$ cat src/rtl/mem_arb_pkg.sv
// rtl/mem_arb_pkg.sv - shared FSM state encodings and port ids for the memory arbiter
package mem_arb_pkg;

    typedef enum logic [1:0] {
        IDLE   = 2'd0,
        ACCESS = 2'd1,
        RESP   = 2'd2
    } arb_state_t;

    // Requester ids; also the encoding of the last-granted flag.
    localparam logic CORE   = 1'b0;
    localparam logic LOADER = 1'b1;

endpackage

$ cat src/rtl/rr_pick2.sv
// rtl/rr_pick2.sv - two-way round-robin pick
//
// Ports:
//   req0   - request from requester 0 (core)
//   req1   - request from requester 1 (loader)
//   last   - id of the requester granted most recently
//   winner - id of the requester to grant (0 when nobody requests)
module rr_pick2 (
    input  logic req0,
    input  logic req1,
    input  logic last,
    output logic winner
);

    // On a tie the port that was not served last wins; otherwise the lone
    // requester wins (req1 alone -> 1, req0 alone or none -> 0).
    assign winner = (req0 && req1) ? ~last : req1;

endmodule

$ cat src/rtl/mem_arbiter.sv
// rtl/mem_arbiter.sv - round-robin arbiter sharing one single-port data memory between core and loader
//
// Ports:
//   clk, rst                          - clock; asynchronous active-low reset
//   c_req, c_we, c_addr, c_wdata      - core request, write select, address, write data
//   c_ack, c_rdata                    - core one-cycle completion pulse, read data
//   c_stall                           - core waiting (c_req & ~c_ack)
//   l_req, l_we, l_addr, l_wdata      - loader request, write select, address, write data
//   l_ack, l_rdata                    - loader one-cycle completion pulse, read data
//   mem_a, mem_wd, mem_we, mem_re     - memory address, write data and strobes
//   mem_rd                            - memory combinational read data
module mem_arbiter
    import mem_arb_pkg::*;
#(
    parameter int ADDR_W = 16,
    parameter int DATA_W = 16
) (
    input  logic              clk,
    input  logic              rst,

    input  logic              c_req,
    input  logic              c_we,
    input  logic [ADDR_W-1:0] c_addr,
    input  logic [DATA_W-1:0] c_wdata,
    output logic              c_ack,
    output logic [DATA_W-1:0] c_rdata,
    output logic              c_stall,

    input  logic              l_req,
    input  logic              l_we,
    input  logic [ADDR_W-1:0] l_addr,
    input  logic [DATA_W-1:0] l_wdata,
    output logic              l_ack,
    output logic [DATA_W-1:0] l_rdata,

    output logic [ADDR_W-1:0] mem_a,
    output logic [DATA_W-1:0] mem_wd,
    output logic              mem_we,
    output logic              mem_re,
    input  logic [DATA_W-1:0] mem_rd
);

    arb_state_t state;
    arb_state_t state_next;

    logic last_gnt;
    logic lat_id;
    logic lat_we;
    logic pick;
    logic latch_en;

    rr_pick2 u_pick (
        .req0   (c_req),
        .req1   (l_req),
        .last   (last_gnt),
        .winner (pick)
    );

    always_ff @(posedge clk or negedge rst) begin
        if (!rst) begin
            state <= IDLE;
        end else begin
            state <= state_next;
        end
    end

    // Strobes and acks decode straight from the state register, so an
    // asynchronous reset during ACCESS drops mem_we without waiting for a clock.
    always_comb begin
        state_next = state;
        latch_en   = 1'b0;
        mem_we     = 1'b0;
        mem_re     = 1'b0;
        c_ack      = 1'b0;
        l_ack      = 1'b0;
        case (state)
            IDLE: begin
                if (c_req || l_req) begin
                    latch_en   = 1'b1;
                    state_next = ACCESS;
                end
            end
            ACCESS: begin
                mem_we     = lat_we;
                mem_re     = ~lat_we;
                state_next = RESP;
            end
            RESP: begin
                c_ack      = (lat_id == CORE);
                l_ack      = (lat_id == LOADER);
                state_next = IDLE;
            end
            default: begin
                state_next = IDLE;
            end
        endcase
    end

    // mem_a / mem_wd are the latched request fields themselves, which is why
    // they keep their last values outside ACCESS.
    always_ff @(posedge clk or negedge rst) begin
        if (!rst) begin
            mem_a    <= '0;
            mem_wd   <= '0;
            lat_we   <= 1'b0;
            lat_id   <= CORE;
            last_gnt <= LOADER;
            c_rdata  <= '0;
            l_rdata  <= '0;
        end else begin
            if (latch_en) begin
                lat_id <= pick;
                if (pick == LOADER) begin
                    lat_we <= l_we;
                    mem_a  <= l_addr;
                    mem_wd <= l_wdata;
                end else begin
                    lat_we <= c_we;
                    mem_a  <= c_addr;
                    mem_wd <= c_wdata;
                end
            end
            if (mem_re) begin
                if (lat_id == CORE) begin
                    c_rdata <= mem_rd;
                end else begin
                    l_rdata <= mem_rd;
                end
            end
            if (state == RESP) begin
                last_gnt <= lat_id;
            end
        end
    end

    assign c_stall = c_req & ~c_ack;

endmodule

$ cat config.mk
export PLATFORM = ihp-sg13g2
export DESIGN_NAME = mem_arbiter
export DESIGN_NICKNAME = d
export VERILOG_FILES = /design/src/rtl/mem_arb_pkg.sv /design/src/rtl/rr_pick2.sv /design/src/rtl/mem_arbiter.sv
export SDC_FILE = /design/constraint.sdc
export NUM_CORES = 1
export LEC_CHECK = 0
export ABC_AREA = 1
export BUFFER_PORTS_ARGS = -buffer_cell sg13g2_buf_4
export CORE_MARGIN = 35
export CORE_UTILIZATION = 50
export CTS_CLUSTER_SIZE = 5
export DETAILED_ROUTE_END_ITERATION = 10
export PLACE_DENSITY = 0.83
export SYNTH_ARGS = -nofsm -noshare
export SYNTH_HDL_FRONTEND = slang
export SYNTH_SLANG_ARGS = --single-unit
$ cat constraint.sdc
create_clock -name clk -period 1.1 [get_ports clk]
set_clock_uncertainty 0.2 [all_clocks]
set_input_delay 0.22 -clock clk [delete_from_list [all_inputs] [get_ports clk]]
set_output_delay 0.22 -clock clk [all_outputs]
set_load 0.02 [all_outputs]
==> results of run 1 <==
-- metrics by stage --
stage | util [%] | cell area, µm² | instances | hold slack, ns | setup WS, ns
global placement | 74.75 | 8773 | 615 | 0.07771 | -0.04509
detailed placement | 74.81 | 8780 | 616 | 0.08321 | -0.1396
floorplan | - | 6182 | 426 | 0.06443 | 0.05693
CTS | 94.12 | 11050 | 731 | 0.0007871 | -0.2661
-- cell families after synthesis --
family / count (synthesis) / share of synthesized area (%)
buffers and inverters: 111 / 12.91
flip-flops: 69 / 54.68
AND/OR/NAND/NOR: 212 / 27.41
AO/OA/AOI/OAI: 34 / 4.990
-- repair_timing --
action,4_1_cts
gates cloned,0
setup endpoints to repair,42
setup buffers,13
endpoints found under the hold margin,77
pin swaps,48
hold buffers,77
resized for setup,70
==> summary.md, run 1 <==
| Metric | Value |
|---|---|
| Row count | 28 |
| Register area share after synthesis | between 50% and 60% |
| Initial core utilization | roughly 53% |
| Stop err | [ERROR DPL-0033] detailed placement checks failed during check placement. |
| Worst EP post-GRT repair | c_stall |
| Worst endpoint type | output port |
| CTS Buf Count | 17 |
| Yosys top cell area share | 54.68% |
| Mapped Nets | slightly above 500 |
| Yosys cell types | 19 |
| Port bufs | around 150 |
| CTS Buffer Depth | 2 |
| Largest net degree at the start of global routing | 17 |
| Clk root buf | buf_4 |
| Exit stage | global routing |
| Dominant cell type by area after synthesis | dfrbpq_1 |
| H-tree depth | 4 |
| Count leader, synth | nand2_1 |
| Initial antenna violation count | 0 |
| Die X | roughly 180 µm |
| Clk sinks | 69 |
| Yosys reg bits | 69 |
| Half-perimeter wire length after placement | ~16,000 µm |
| Status | aborted with a tool error |
| Synth top area cells | dfrbpq_1 55%, nand2_1 16%, nand3_1 9.7%, inv_1 7.5%, o21ai_1 4.8% |
| Synthesized area per cell | 14.51 µm² |
| Die height | approximately 180 µm |
| Syn Inst Count | between 400 and 500 |
| Top_reg_cell synth | dfrbpq_1 |
| Routability cong. | about 0.56 |
| I/O pins | ~160 |
| Yosys Warn Count | 1 |
| Synthesized area | approximately 6000 µm² |
| Synth cell count leaders | 133 x nand2_1, 85 x inv_1, 69 x dfrbpq_1 |
==> run 2: changes to the inputs <==
--- a/config.mk
+++ b/config.mk
@@ -8,10 +8,9 @@
 export ABC_AREA = 1
 export BUFFER_PORTS_ARGS = -buffer_cell sg13g2_buf_4
 export CORE_MARGIN = 35
-export CORE_UTILIZATION = 50
-export CTS_CLUSTER_SIZE = 5
+export CORE_UTILIZATION = 40
 export DETAILED_ROUTE_END_ITERATION = 10
-export PLACE_DENSITY = 0.83
+export PLACE_DENSITY_LB_ADDON = 0.15
 export SYNTH_ARGS = -nofsm -noshare
 export SYNTH_HDL_FRONTEND = slang
 export SYNTH_SLANG_ARGS = --single-unit
==> summary.md, run 2 <==
| Metric | Value |
|---|---|
| Fin Setup TNS | -1.475 ns |
| Tmin final | around 1.3 ns |
| Critical Path RT | 0.68 ns |
| Antenna diode count | 0 |
| Yosys reg bits | 69 (unchanged) |
| Core Util, Final | roughly 75% |
| Die area | 37,760 µm² |
| Failing checks | fanout limit, setup timing |
| GRT Overall Usage | 7.046% |
| CP arrival | between 0.8 and 0.9 ns |
| Max-fanout violation count | 1 |
| Count leader, synth | nand2_1 |
| Initial core utilization | 41.27% (-11 points) |
| DRT Wirelength | between 15,000 and 20,000 µm |
| R2r setup slk | -0.07 ns |
| Clk root buf | buf_4 |
| Share of cells above drive strength 1 | 33.07% |
| Critical path peak fanout | 2 |
| Reg area | approximately 3400 µm² |
| Largest net degree at the start of global routing | 17 |
| Tap cells | 0 |
| Synthesized area | 6182 µm² (unchanged) |
| Synth cell count leaders | 133 x nand2_1, 85 x inv_1, 69 x dfrbpq_1 |
| Max-Cap Viols | 0 |
| Most frequent cells in the layout | 161 x buf_4, 127 x nand2_1, 93 x inv_1 |
| CTS tree | built |
| Critical path class | flop to output port |
| Global-route wire length before repair | just under 30,000 µm |
| Grt total ovfl | 0 |
| Fin area | about 11,000 µm² |
| Worst-Skew Late Latency | 0.32 ns |
| Crit path setup slack, layout | -0.1934 ns |
| Metal4 usage | less than 1% |
| WL/cell | roughly 27 µm |
| Dominant cell type by area after synthesis | dfrbpq_1 |
| Final worst path period share | 117.6% |
| CTS Buf Count | 17 (unchanged) |
| Status | finished, violations left |
| Die height | 194.3 µm (+7.2%) |
| Initial antenna violation count | 0 |
| HP Class | input pin to flop |
| DRC violations left | 0 |
| RSZ-0062 raised after global routing | yes |
| FMAX | ~770 MHz |
| Mapped Nets | 512 (unchanged) |
| Leakage | 366.9 nW |
| Top_reg_cell synth | dfrbpq_1 |
| Commonest non-fill, non-tap cell in the layout | buf_4 |
| Fin nets | slightly above 800 |
| Critical Path End Type | output port |
| Yosys Warn Count | 1 (unchanged) |
| Half-perimeter wire length after placement | 14,630 µm (-5.9%) |
| Slew Viols, Final | 0 |
| DP Area | 8881 µm² (+1.2%) |
| Routability cong. | 0.5533 (-1.2%) |
| Fillers | 620 |
| Yosys cell types | 19 (unchanged) |
| Metal3 usage in global routing | 10.00% |
| Synthesized area per cell | 14.51 µm² (unchanged) |
| Syn Inst Count | 426 (unchanged) |
| Pwr per Cell Area | ~1100 nW/µm² |
| Vias | 3,766 |
| H-tree depth | 4 (unchanged) |
| Worst Reg2Reg Path Length in Cells | 7 |
| Clock transition at path regs | about 0.030 ns |
| Core outline area | approximately 15,000 µm² |
| Final Hold Fails | 0 |
| Worst slew pin tran | around 0.18 ns |
| Row count | 32 (+14%) |
| Iteration-0 DRC Markers | 175 |
| # setup viols final | 33 |
| Clk sinks | 69 (unchanged) |
| Post-DRT Antenna Nets | 0 |
| Port bufs | 154 (unchanged) |
| Pre-antenna DRT Iters | 4 |
| Yosys top cell area share | 54.68% (unchanged) |
| Hold Path Stages | 5 |
| Startpoint types | flop |
| Slew headroom | between 90% and 100% |
| Multi-input gate area | 2029 µm² |
| Metal2 GRT Util | roughly a fifth |
| Die X | 194.3 µm (+7.2%) |
| Synth top area cells | dfrbpq_1 55%, nand2_1 16%, nand3_1 9.7%, inv_1 7.5%, o21ai_1 4.8% |
| Busiest grt layer | Metal2 |
| I/O pins | 155 (unchanged) |
| Peak supply drop | roughly 26 mV |
| Register area share after synthesis | 54.68% (unchanged) |
| CTS Buffer Depth | 2 (unchanged) |
| Synthesis-to-layout area growth | 81.27% |
| Vias in the first global route | approximately 4,000 |
| Via density | between 5 and 6 |
-- run 2: cell counts after synthesis --
No cell type changed its count.
-- run 2: kinds of logic (layout without fill, tap and decap cells) --
logic type	after synthesis	count (layout)	share of synthesized area [%]
DFF	69	69	54.68
AOI/OAI and AO/OA	34	34	4.990
and+or+nand+nor	212	212	27.41
buffers and inverters	111	435	12.91
-- run 2: area by class of cell --
type,instances,area share [%]
Timing Repair Buffer,319,43.12
Sequential cell,69,30.28
Multi-Input combinational cell,246,18.10
Inverter,88,4.469
Clock buffer,17,3.497
Clock inverter,11,0.5343
-- run 2: path summary, 6_finish.rpt --
path | start | end
worst min-delay path | c_req | state[0]
worst max-delay path | state[0] | c_stall
min in group asynchronous | rst | mem_a[10]
worst min register to register | state[1] | state[1]
max in group asynchronous | rst | mem_wd[1]
worst max register to register | state[0] | c_rdata[6]
-- run 2: critical path, stage by stage, from the launching register on --
cell and delay (ns):
dfrbpq_1 0.18, buf_2 0.08, nor2_2 0.06, nand2_2 0.07, inv_2 0.04, nor2b_1 0.03, buf_4 0.08
-- run 2: report_power, final --
| part | internal [mW] | switching, mW | total (mW) |
|---|---|---|---|
| combinational | 2.75 | 2.41 | 5.16 |
| sequential | 5.14 | 0.459 | 5.60 |
| clock | 1.12 | 0.717 | 1.84 |
-- run 2: layer usage --
| metal | wire [µm] | part of all wire, % | vias to the layer above |
|---|---|---|---|
| Metal5 | 0 | 0 | - |
| Metal1 | - | - | 1987 |
| Metal4 | 591 | 3.0 | 0 |
| Metal3 | 7825 | 39 | 87 |
| Metal2 | 11570 | 58 | 1692 |
-- run 2: through the flow --
stage / setup slack, ns / power, mW / hold WS, ns / std cells
after floorplan: 0.05693 / 7.597 / 0.06443 / 426
after global placement: -0.04914 / 10.00 / 0.07744 / 619
final: -0.1934 / 12.60 / 0.06299 / 750
after global routing: -0.2727 / 13.31 / 0.05687 / 750
after CTS: -0.2224 / 12.20 / -0.01077 / 733
after detailed placement: -0.05336 / 10.07 / 0.08081 / 619
-- run 2: what timing repair did --
action / 4_1_cts / 5_1_grt
hold buffers: 83 / 0
gates cloned: 0 / 0
setup endpoints to repair: 8 / 74
setup buffers: 3 / 17
gates resized for setup: 10 / 46
pin swaps: 0 / 17
hold endpoints to repair: 69 / 0
(Power assumes the default switching activity.)
==> run 3: changes to the inputs <==
--- a/config.mk
+++ b/config.mk
@@ -10,7 +10,7 @@
 export CORE_MARGIN = 35
 export CORE_UTILIZATION = 40
 export DETAILED_ROUTE_END_ITERATION = 10
-export PLACE_DENSITY_LB_ADDON = 0.15
+export PLACE_DENSITY = 0.7
 export SYNTH_ARGS = -nofsm -noshare
 export SYNTH_HDL_FRONTEND = slang
 export SYNTH_SLANG_ARGS = --single-unit
==> summary.md, run 3 (synthesized netlist as in run 2, its figures left out) <==
| Metric | Value |
|---|---|
| Post-DRT Antenna Nets | 0 (unchanged) |
| Initial antenna violation count | 0 (unchanged) |
| FMAX | 782.5 MHz (+1.2%) |
| Largest net degree at the start of global routing | 17 (unchanged) |
| Final worst path period share | 116.2% (-1.4 points) |
| Cts-stage hold buffer count | 83 (unchanged) |
| Clk sinks | 69 (unchanged) |
| Clock transition at path regs | 0.03 ns (about the same) |
| Die area | 37,760 µm² (unchanged) |
| Grt total ovfl | 0 (unchanged) |
| H-tree depth | 4 (unchanged) |
| Internal | 9.217 mW (+2.2%) |
| DP Area | 8920 µm² (+0.43%) |
| Commonest non-fill, non-tap cell in the layout | buf_4 |
| Die height | 194.3 µm (unchanged) |
| Placement Setup Slack | -0.06149 ns (-0.008134 ns) |
| I/O pins | 155 (unchanged) |
| Tmin final | 1.278 ns (-0.01547 ns) |
| Iteration-0 DRC Markers | 185 (+5.7%) |
| CTS tree | built |
| WL/cell | 28.77 µm (+7.9%) |
| Hold Slack | -0.0005481 ns (-0.06354 ns) |
| Die X | 194.3 µm (unchanged) |
| Slew Viols, Final | 0 (unchanged) |
| Slew headroom | 92.19% (-0.63 points) |
| Port bufs | 154 (unchanged) |
| Share of cells above drive strength 1 | 35.29% (+2.2 points) |
| Startpoint types | flop |
| Antenna diode count | 0 (unchanged) |
| DRT Wirelength | 21,520 µm (+7.6%) |
| Clk root buf | buf_4 |
| Core outline area | 14,980 µm² (unchanged) |
| Pwr Total | 12.98 mW (+3.0%) |
| Critical Path RT | 0.68 ns (about the same) |
| Sequential cell fraction of total power | 44.4% (about the same) |
| Crit path setup slack, layout | -0.1780 ns (+0.01547 ns) |
| Failing checks | hold timing, fanout limit, setup timing |
| Pre-antenna DRT Iters | 4 (unchanged) |
| Core Util, Final | 74.85% (about the same) |
| Routability cong. | 0.5706 (+3.1%) |
| Half-perimeter wire length after placement | 15,150 µm (+3.6%) |
| Combinational Power Share | 41.3% (+0.4 points) |
| Status | finished, violations left |
| Vias in the first global route | 4,047 (+2.0%) |
| Critical path peak fanout | 3 (+1) |
| Critical path class | flop to output port |
| CP arrival | 0.86 ns (about the same) |
| CTS Buffer Depth | 2 (unchanged) |
| Leakage | 368.1 nW (+0.32%) |
| Worst-Skew Late Latency | 0.32 ns (about the same) |
| Final Hold Fails | 1 (+1) |
| Synthesis-to-layout area growth | 81.39% (about the same) |
| Critical Path End Type | output port |
| Pwr per Cell Area | 1158 nW/µm² (+3.0%) |
| Fin Setup TNS | -1.038 ns (+0.4365 ns) |
| # setup viols final | 21 (-36%) |
| HP Class | input pin to flop |
| Row count | 32 (unchanged) |
| Clk pwr share | 14.3% (-0.3 points) |
| CTS Buf Count | 17 (unchanged) |
| Placed insts | 627 (+1.3%) |
| Fin area | 11,210 µm² (about the same) |
| Global-route wire length before repair | 30,100 µm (+3.2%) |
| Initial core utilization | 41.27% (unchanged) |
| Max-Cap Viols | 0 (unchanged) |
| Tap cells | 0 (unchanged) |
| Vias | 3,831 (+1.7%) |
| Finished Layout Cells | 748 (-0.27%) |
| Fin nets | 825 (-0.24%) |
| Worst slew pin tran | 0.1957 ns (+0.01589 ns) |
| P_sw | 3.766 mW (+5.1%) |
| Peak supply drop | 22.50 mV (-14%) |
| RSZ-0062 raised after global routing | yes |
| Sw Ratio | 29.01% (+0.56 points) |
| Max-fanout violation count | 1 (unchanged) |
| Most frequent cells in the layout | 144 x buf_4, 132 x nand2_1, 94 x inv_1 |
| GRT Overall Usage | 7.329% (+0.28 points) |
| Via density | 5.122 (+2.0%) |
| DRC violations left | 0 (unchanged) |
==> run 3: changes by cell type in the layout (fill, tap and decap cells not counted), moves of 2 or more <==
cell / before / now
buf_1: 32 / 28
dfrbpq_1: 62 / 45
inv_2: 5 / 3
buf_4: 161 / 144
buf_8: 47 / 58
buf_2: 11 / 21
nand2_2: 10 / 5
buf_16: 2 / 0
nand2_1: 127 / 132
dfrbpq_2: 7 / 24
==> run 3: worst max-delay path: stages, from the launching register on <==
cell	delay, ns
dfrbpq_2	0.21
inv_4	0.03
nor2_2	0.06
nand2_2	0.06
inv_2	0.04
nor2b_2	0.03
buf_4	0.09
==> run 3: final timing paths <==
| kind | startpoint | endpoint | slack [ns] | cells past startpoint |
|---|---|---|---|---|
| max | state[1] | c_stall | -0.18 | 6 |
| min | c_req | state[0] | -0.0005 | 4 |
| min reg2reg | l_rdata[2] | l_rdata[2] | 0.09 | 2 |
| min in group asynchronous | rst | c_rdata[7] | 0.35 | 3 |
| max in group asynchronous | rst | mem_a[0] | 0.13 | 4 |
| max reg2reg | state[0] | l_rdata[13] | -0.04 | 8 |
==> run 3: routing by layer <==
layer	GRT usage, %	up-vias	wire [µm]	part of all wire (%)
Metal1	-	1992	-	-
Metal2	19.24	1733	12120	56
Metal3	10.83	106	8524	40
Metal4	0.1647	0	879	4.1
Metal5	0	-	0	0
==> run 3: power by group through the flow <==
stage	Sequential [mW]	Clock, mW	Combinational, mW
floorplan	6.13	0	1.47
global placement	5.59	0	4.44
detailed placement	5.62	0	4.51
CTS	5.61	1.88	4.96
global route	5.86	1.99	5.81
finish	5.77	1.86	5.36
==> run 3: final cells by class <==
type	instances	area [µm²]
repair buffers	317	4815
fillers	627	3767
clock buffers	17	391.9
inverters	88	502.6
clock inverters	11	59.88
flip-flops and latches	69	3424
multi-input cells	246	2019
==> run 3: repair_timing <==
| action | 4_1_cts | 5_1_grt |
|---|---|---|
| setup endpoints to repair | 13 | 102 |
| endpoints found under the hold margin | 70 | 1 |
| gates resized for setup | 25 | 52 |
| setup buffers | 6 | 4 |
| pin swaps | 6 | 10 |
==> run 4: changes to the inputs <==
--- a/config.mk
+++ b/config.mk
@@ -10,7 +10,7 @@
 export CORE_MARGIN = 35
 export CORE_UTILIZATION = 40
 export DETAILED_ROUTE_END_ITERATION = 10
-export PLACE_DENSITY = 0.7
+export PLACE_DENSITY = 0.68
 export SYNTH_ARGS = -nofsm -noshare
 export SYNTH_HDL_FRONTEND = slang
 export SYNTH_SLANG_ARGS = --single-unit
==> summary.md, run 4 (synthesized netlist as in run 2, its figures left out) <==
| Metric | Value |
|---|---|
| Status | finished, violations left |
| Failing checks | fanout limit, setup timing |
| Tmin final | 1.326 ns (+0.04827 ns) |
| Slew Viols, Final | 0 (unchanged) |
| Multi-input gate area | 2027 µm² (+0.36%) |
| Fillers | 609 (-2.9%) |
| CTS Buffer Depth | 2 (unchanged) |
| Critical path peak fanout | 2 (-1) |
| Critical Path RT | 0.68 ns (about the same) |
| Vias in the first global route | 3,854 (-4.8%) |
| Clk sinks | 69 (unchanged) |
| Clk root buf | buf_4 |
| CTS tree | built |
| FMAX | 754.0 MHz (-3.6%) |
| P_sw | 3.769 mW (about the same) |
| # setup viols final | 37 (+76%) |
| WL/cell | 28.40 µm (-1.3%) |
| Critical Path End Type | output port |
| Commonest non-fill, non-tap cell in the layout | nand2_1 |
| Fin area | 11,290 µm² (+0.70%) |
| Grt total ovfl | 0 (unchanged) |
| Routability cong. | 0.5799 (+1.6%) |
| Placed insts | 616 (-1.8%) |
| DP Area | 8798 µm² (-1.4%) |
| Combinational Power Share | 42.0% (+0.7 points) |
| Clock transition at path regs | 0.03 ns (about the same) |
| Worst-Skew Late Latency | 0.33 ns (about the same) |
| Wire length on Metal2 | 12,030 µm (-0.68%) |
| Global-route wire length before repair | 29,250 µm (-2.8%) |
| Reg area | 3446 µm² (+0.64%) |
| Die X | 194.3 µm (unchanged) |
| Leakage | 367.0 nW (-0.30%) |
| GRT Overall Usage | 7.158% (-0.17 points) |
| WL Metal3 | 8622 µm (+1.1%) |
| CP arrival | 0.91 ns (+0.05 ns) |
| Initial core utilization | 41.27% (unchanged) |
| Worst slew pin tran | 0.2306 ns (+0.03489 ns) |
| RSZ-0062 raised after global routing | yes |
| Port bufs | 154 (unchanged) |
| Synthesis-to-layout area growth | 82.65% |
| Sequential cell fraction of total power | 44.0% (-0.4 points) |
| Hold Slack | 0.009912 ns (+0.01046 ns) |
| Placement Setup Slack | -0.04146 ns (+0.02003 ns) |
| Critical path class | flop to output port |
| Pre-antenna DRT Iters | 4 (unchanged) |
| Max-Cap Viols | 0 (unchanged) |
| Pwr Total | 13.22 mW (+1.8%) |
| H-tree depth | 4 (unchanged) |
| Vias | 3,748 (-2.2%) |
| Via density | 5.065 (-1.1%) |
| HP Class | input pin to flop |
| Tap cells | 0 (unchanged) |
| Crit path setup slack, layout | -0.2262 ns (-0.04827 ns) |
| DRT Wirelength | 21,020 µm (-2.3%) |
| Largest net degree at the start of global routing | 17 (unchanged) |
| I/O pins | 155 (unchanged) |
| Antenna diode count | 0 (unchanged) |
| Core outline area | 14,980 µm² (unchanged) |
| Slew headroom | 90.80% (-1.4 points) |
| Iteration-0 DRC Markers | 133 (-28%) |
| Finished Layout Cells | 740 (-1.1%) |
| Sw Ratio | 28.51% (-0.50 points) |
| Fin nets | 817 (-0.97%) |
| Pwr per Cell Area | 1171 nW/µm² (+1.1%) |
| Final worst path period share | 120.6% (+4.4 points) |
| Startpoint types | flop |
| Row count | 32 (unchanged) |
| Initial antenna violation count | 0 (unchanged) |
| Die area | 37,760 µm² (unchanged) |
| Final Hold Fails | 0 (-1) |
| Clk pwr share | 14.0% (-0.3 points) |
| CTS Buf Count | 17 (unchanged) |
| Half-perimeter wire length after placement | 15,140 µm (about the same) |
| Internal | 9.450 mW (+2.5%) |
| Post-DRT Antenna Nets | 0 (unchanged) |
| Die height | 194.3 µm (unchanged) |
| Wire length on Metal4 | 360 µm (-59%) |
| DRC violations left | 0 (unchanged) |
| Peak supply drop | 14.01 mV (-38%) |
| Max-fanout violation count | 1 (unchanged) |
| Share of cells above drive strength 1 | 37.03% (+1.7 points) |
| Most frequent cells in the layout | 131 x nand2_1, 129 x buf_4, 93 x inv_1 |
## run 4: through the flow
step / util (%) / setup TNS (ns)
finish: 75.38 / -1.955
global route: 75.38 / -4.066
floorplan: - / 0
CTS: 71.78 / -1.972
global placement: 58.73 / -0.001026
detailed placement: 58.73 / -0.4019
## run 4: layout make-up
cell class,count,area share (%)
multi-input cells,246,17.95
flip-flops and latches,69,30.52
clock buffers,17,3.471
repair buffers,309,43.07
inverters,88,4.467
clock inverters,11,0.5303
## run 4: metal layers
layer   GRT usage [%]  share of wire (%)  up-vias
Metal1              -                  -     1970
Metal5              0                  0        -
Metal3          10.79                 41       68
Metal4        0.04706                1.7        0
Metal2          18.64                 57     1710
## run 4: final timing paths
path	from	end	slack (ns)	cells after the start
worst max-delay path	state[0]	c_stall	-0.23	6
worst min-delay path	l_wdata[10]	mem_wd[10]	0.01	5
worst max register to register	state[0]	c_rdata[15]	-0.09	9
worst min register to register	l_rdata[1]	l_rdata[1]	0.09	2
max in group asynchronous	rst	mem_wd[11]	0.11	3
min in group asynchronous	rst	mem_wd[6]	0.29	2
## run 4: critical path, cell delays in order, from the launching register on
cell and delay [ns]:
dfrbpq_2 0.20, buf_8 0.08, nor2_2 0.07, nand2_2 0.07, inv_2 0.04, nor2b_1 0.04, buf_4 0.08
## run 4: timing repair
item,in CTS,in global routing
setup buffers,6,9
pin swaps,6,9
endpoints found under the setup margin,20,101
hold endpoints to repair,67,0
hold buffers,82,0
gates resized for setup,25,81
## run 4: power groups by stage
| stage | clock (mW) | sequential (mW) | combinational (mW) |
|---|---|---|---|
| after floorplan | 0 | 6.13 | 1.47 |
| after global placement | 0 | 5.60 | 4.37 |
| after detailed placement | 0 | 5.62 | 4.43 |
| after CTS | 1.88 | 5.61 | 4.82 |
| after global routing | 1.98 | 5.90 | 5.99 |
| final | 1.85 | 5.81 | 5.56 |
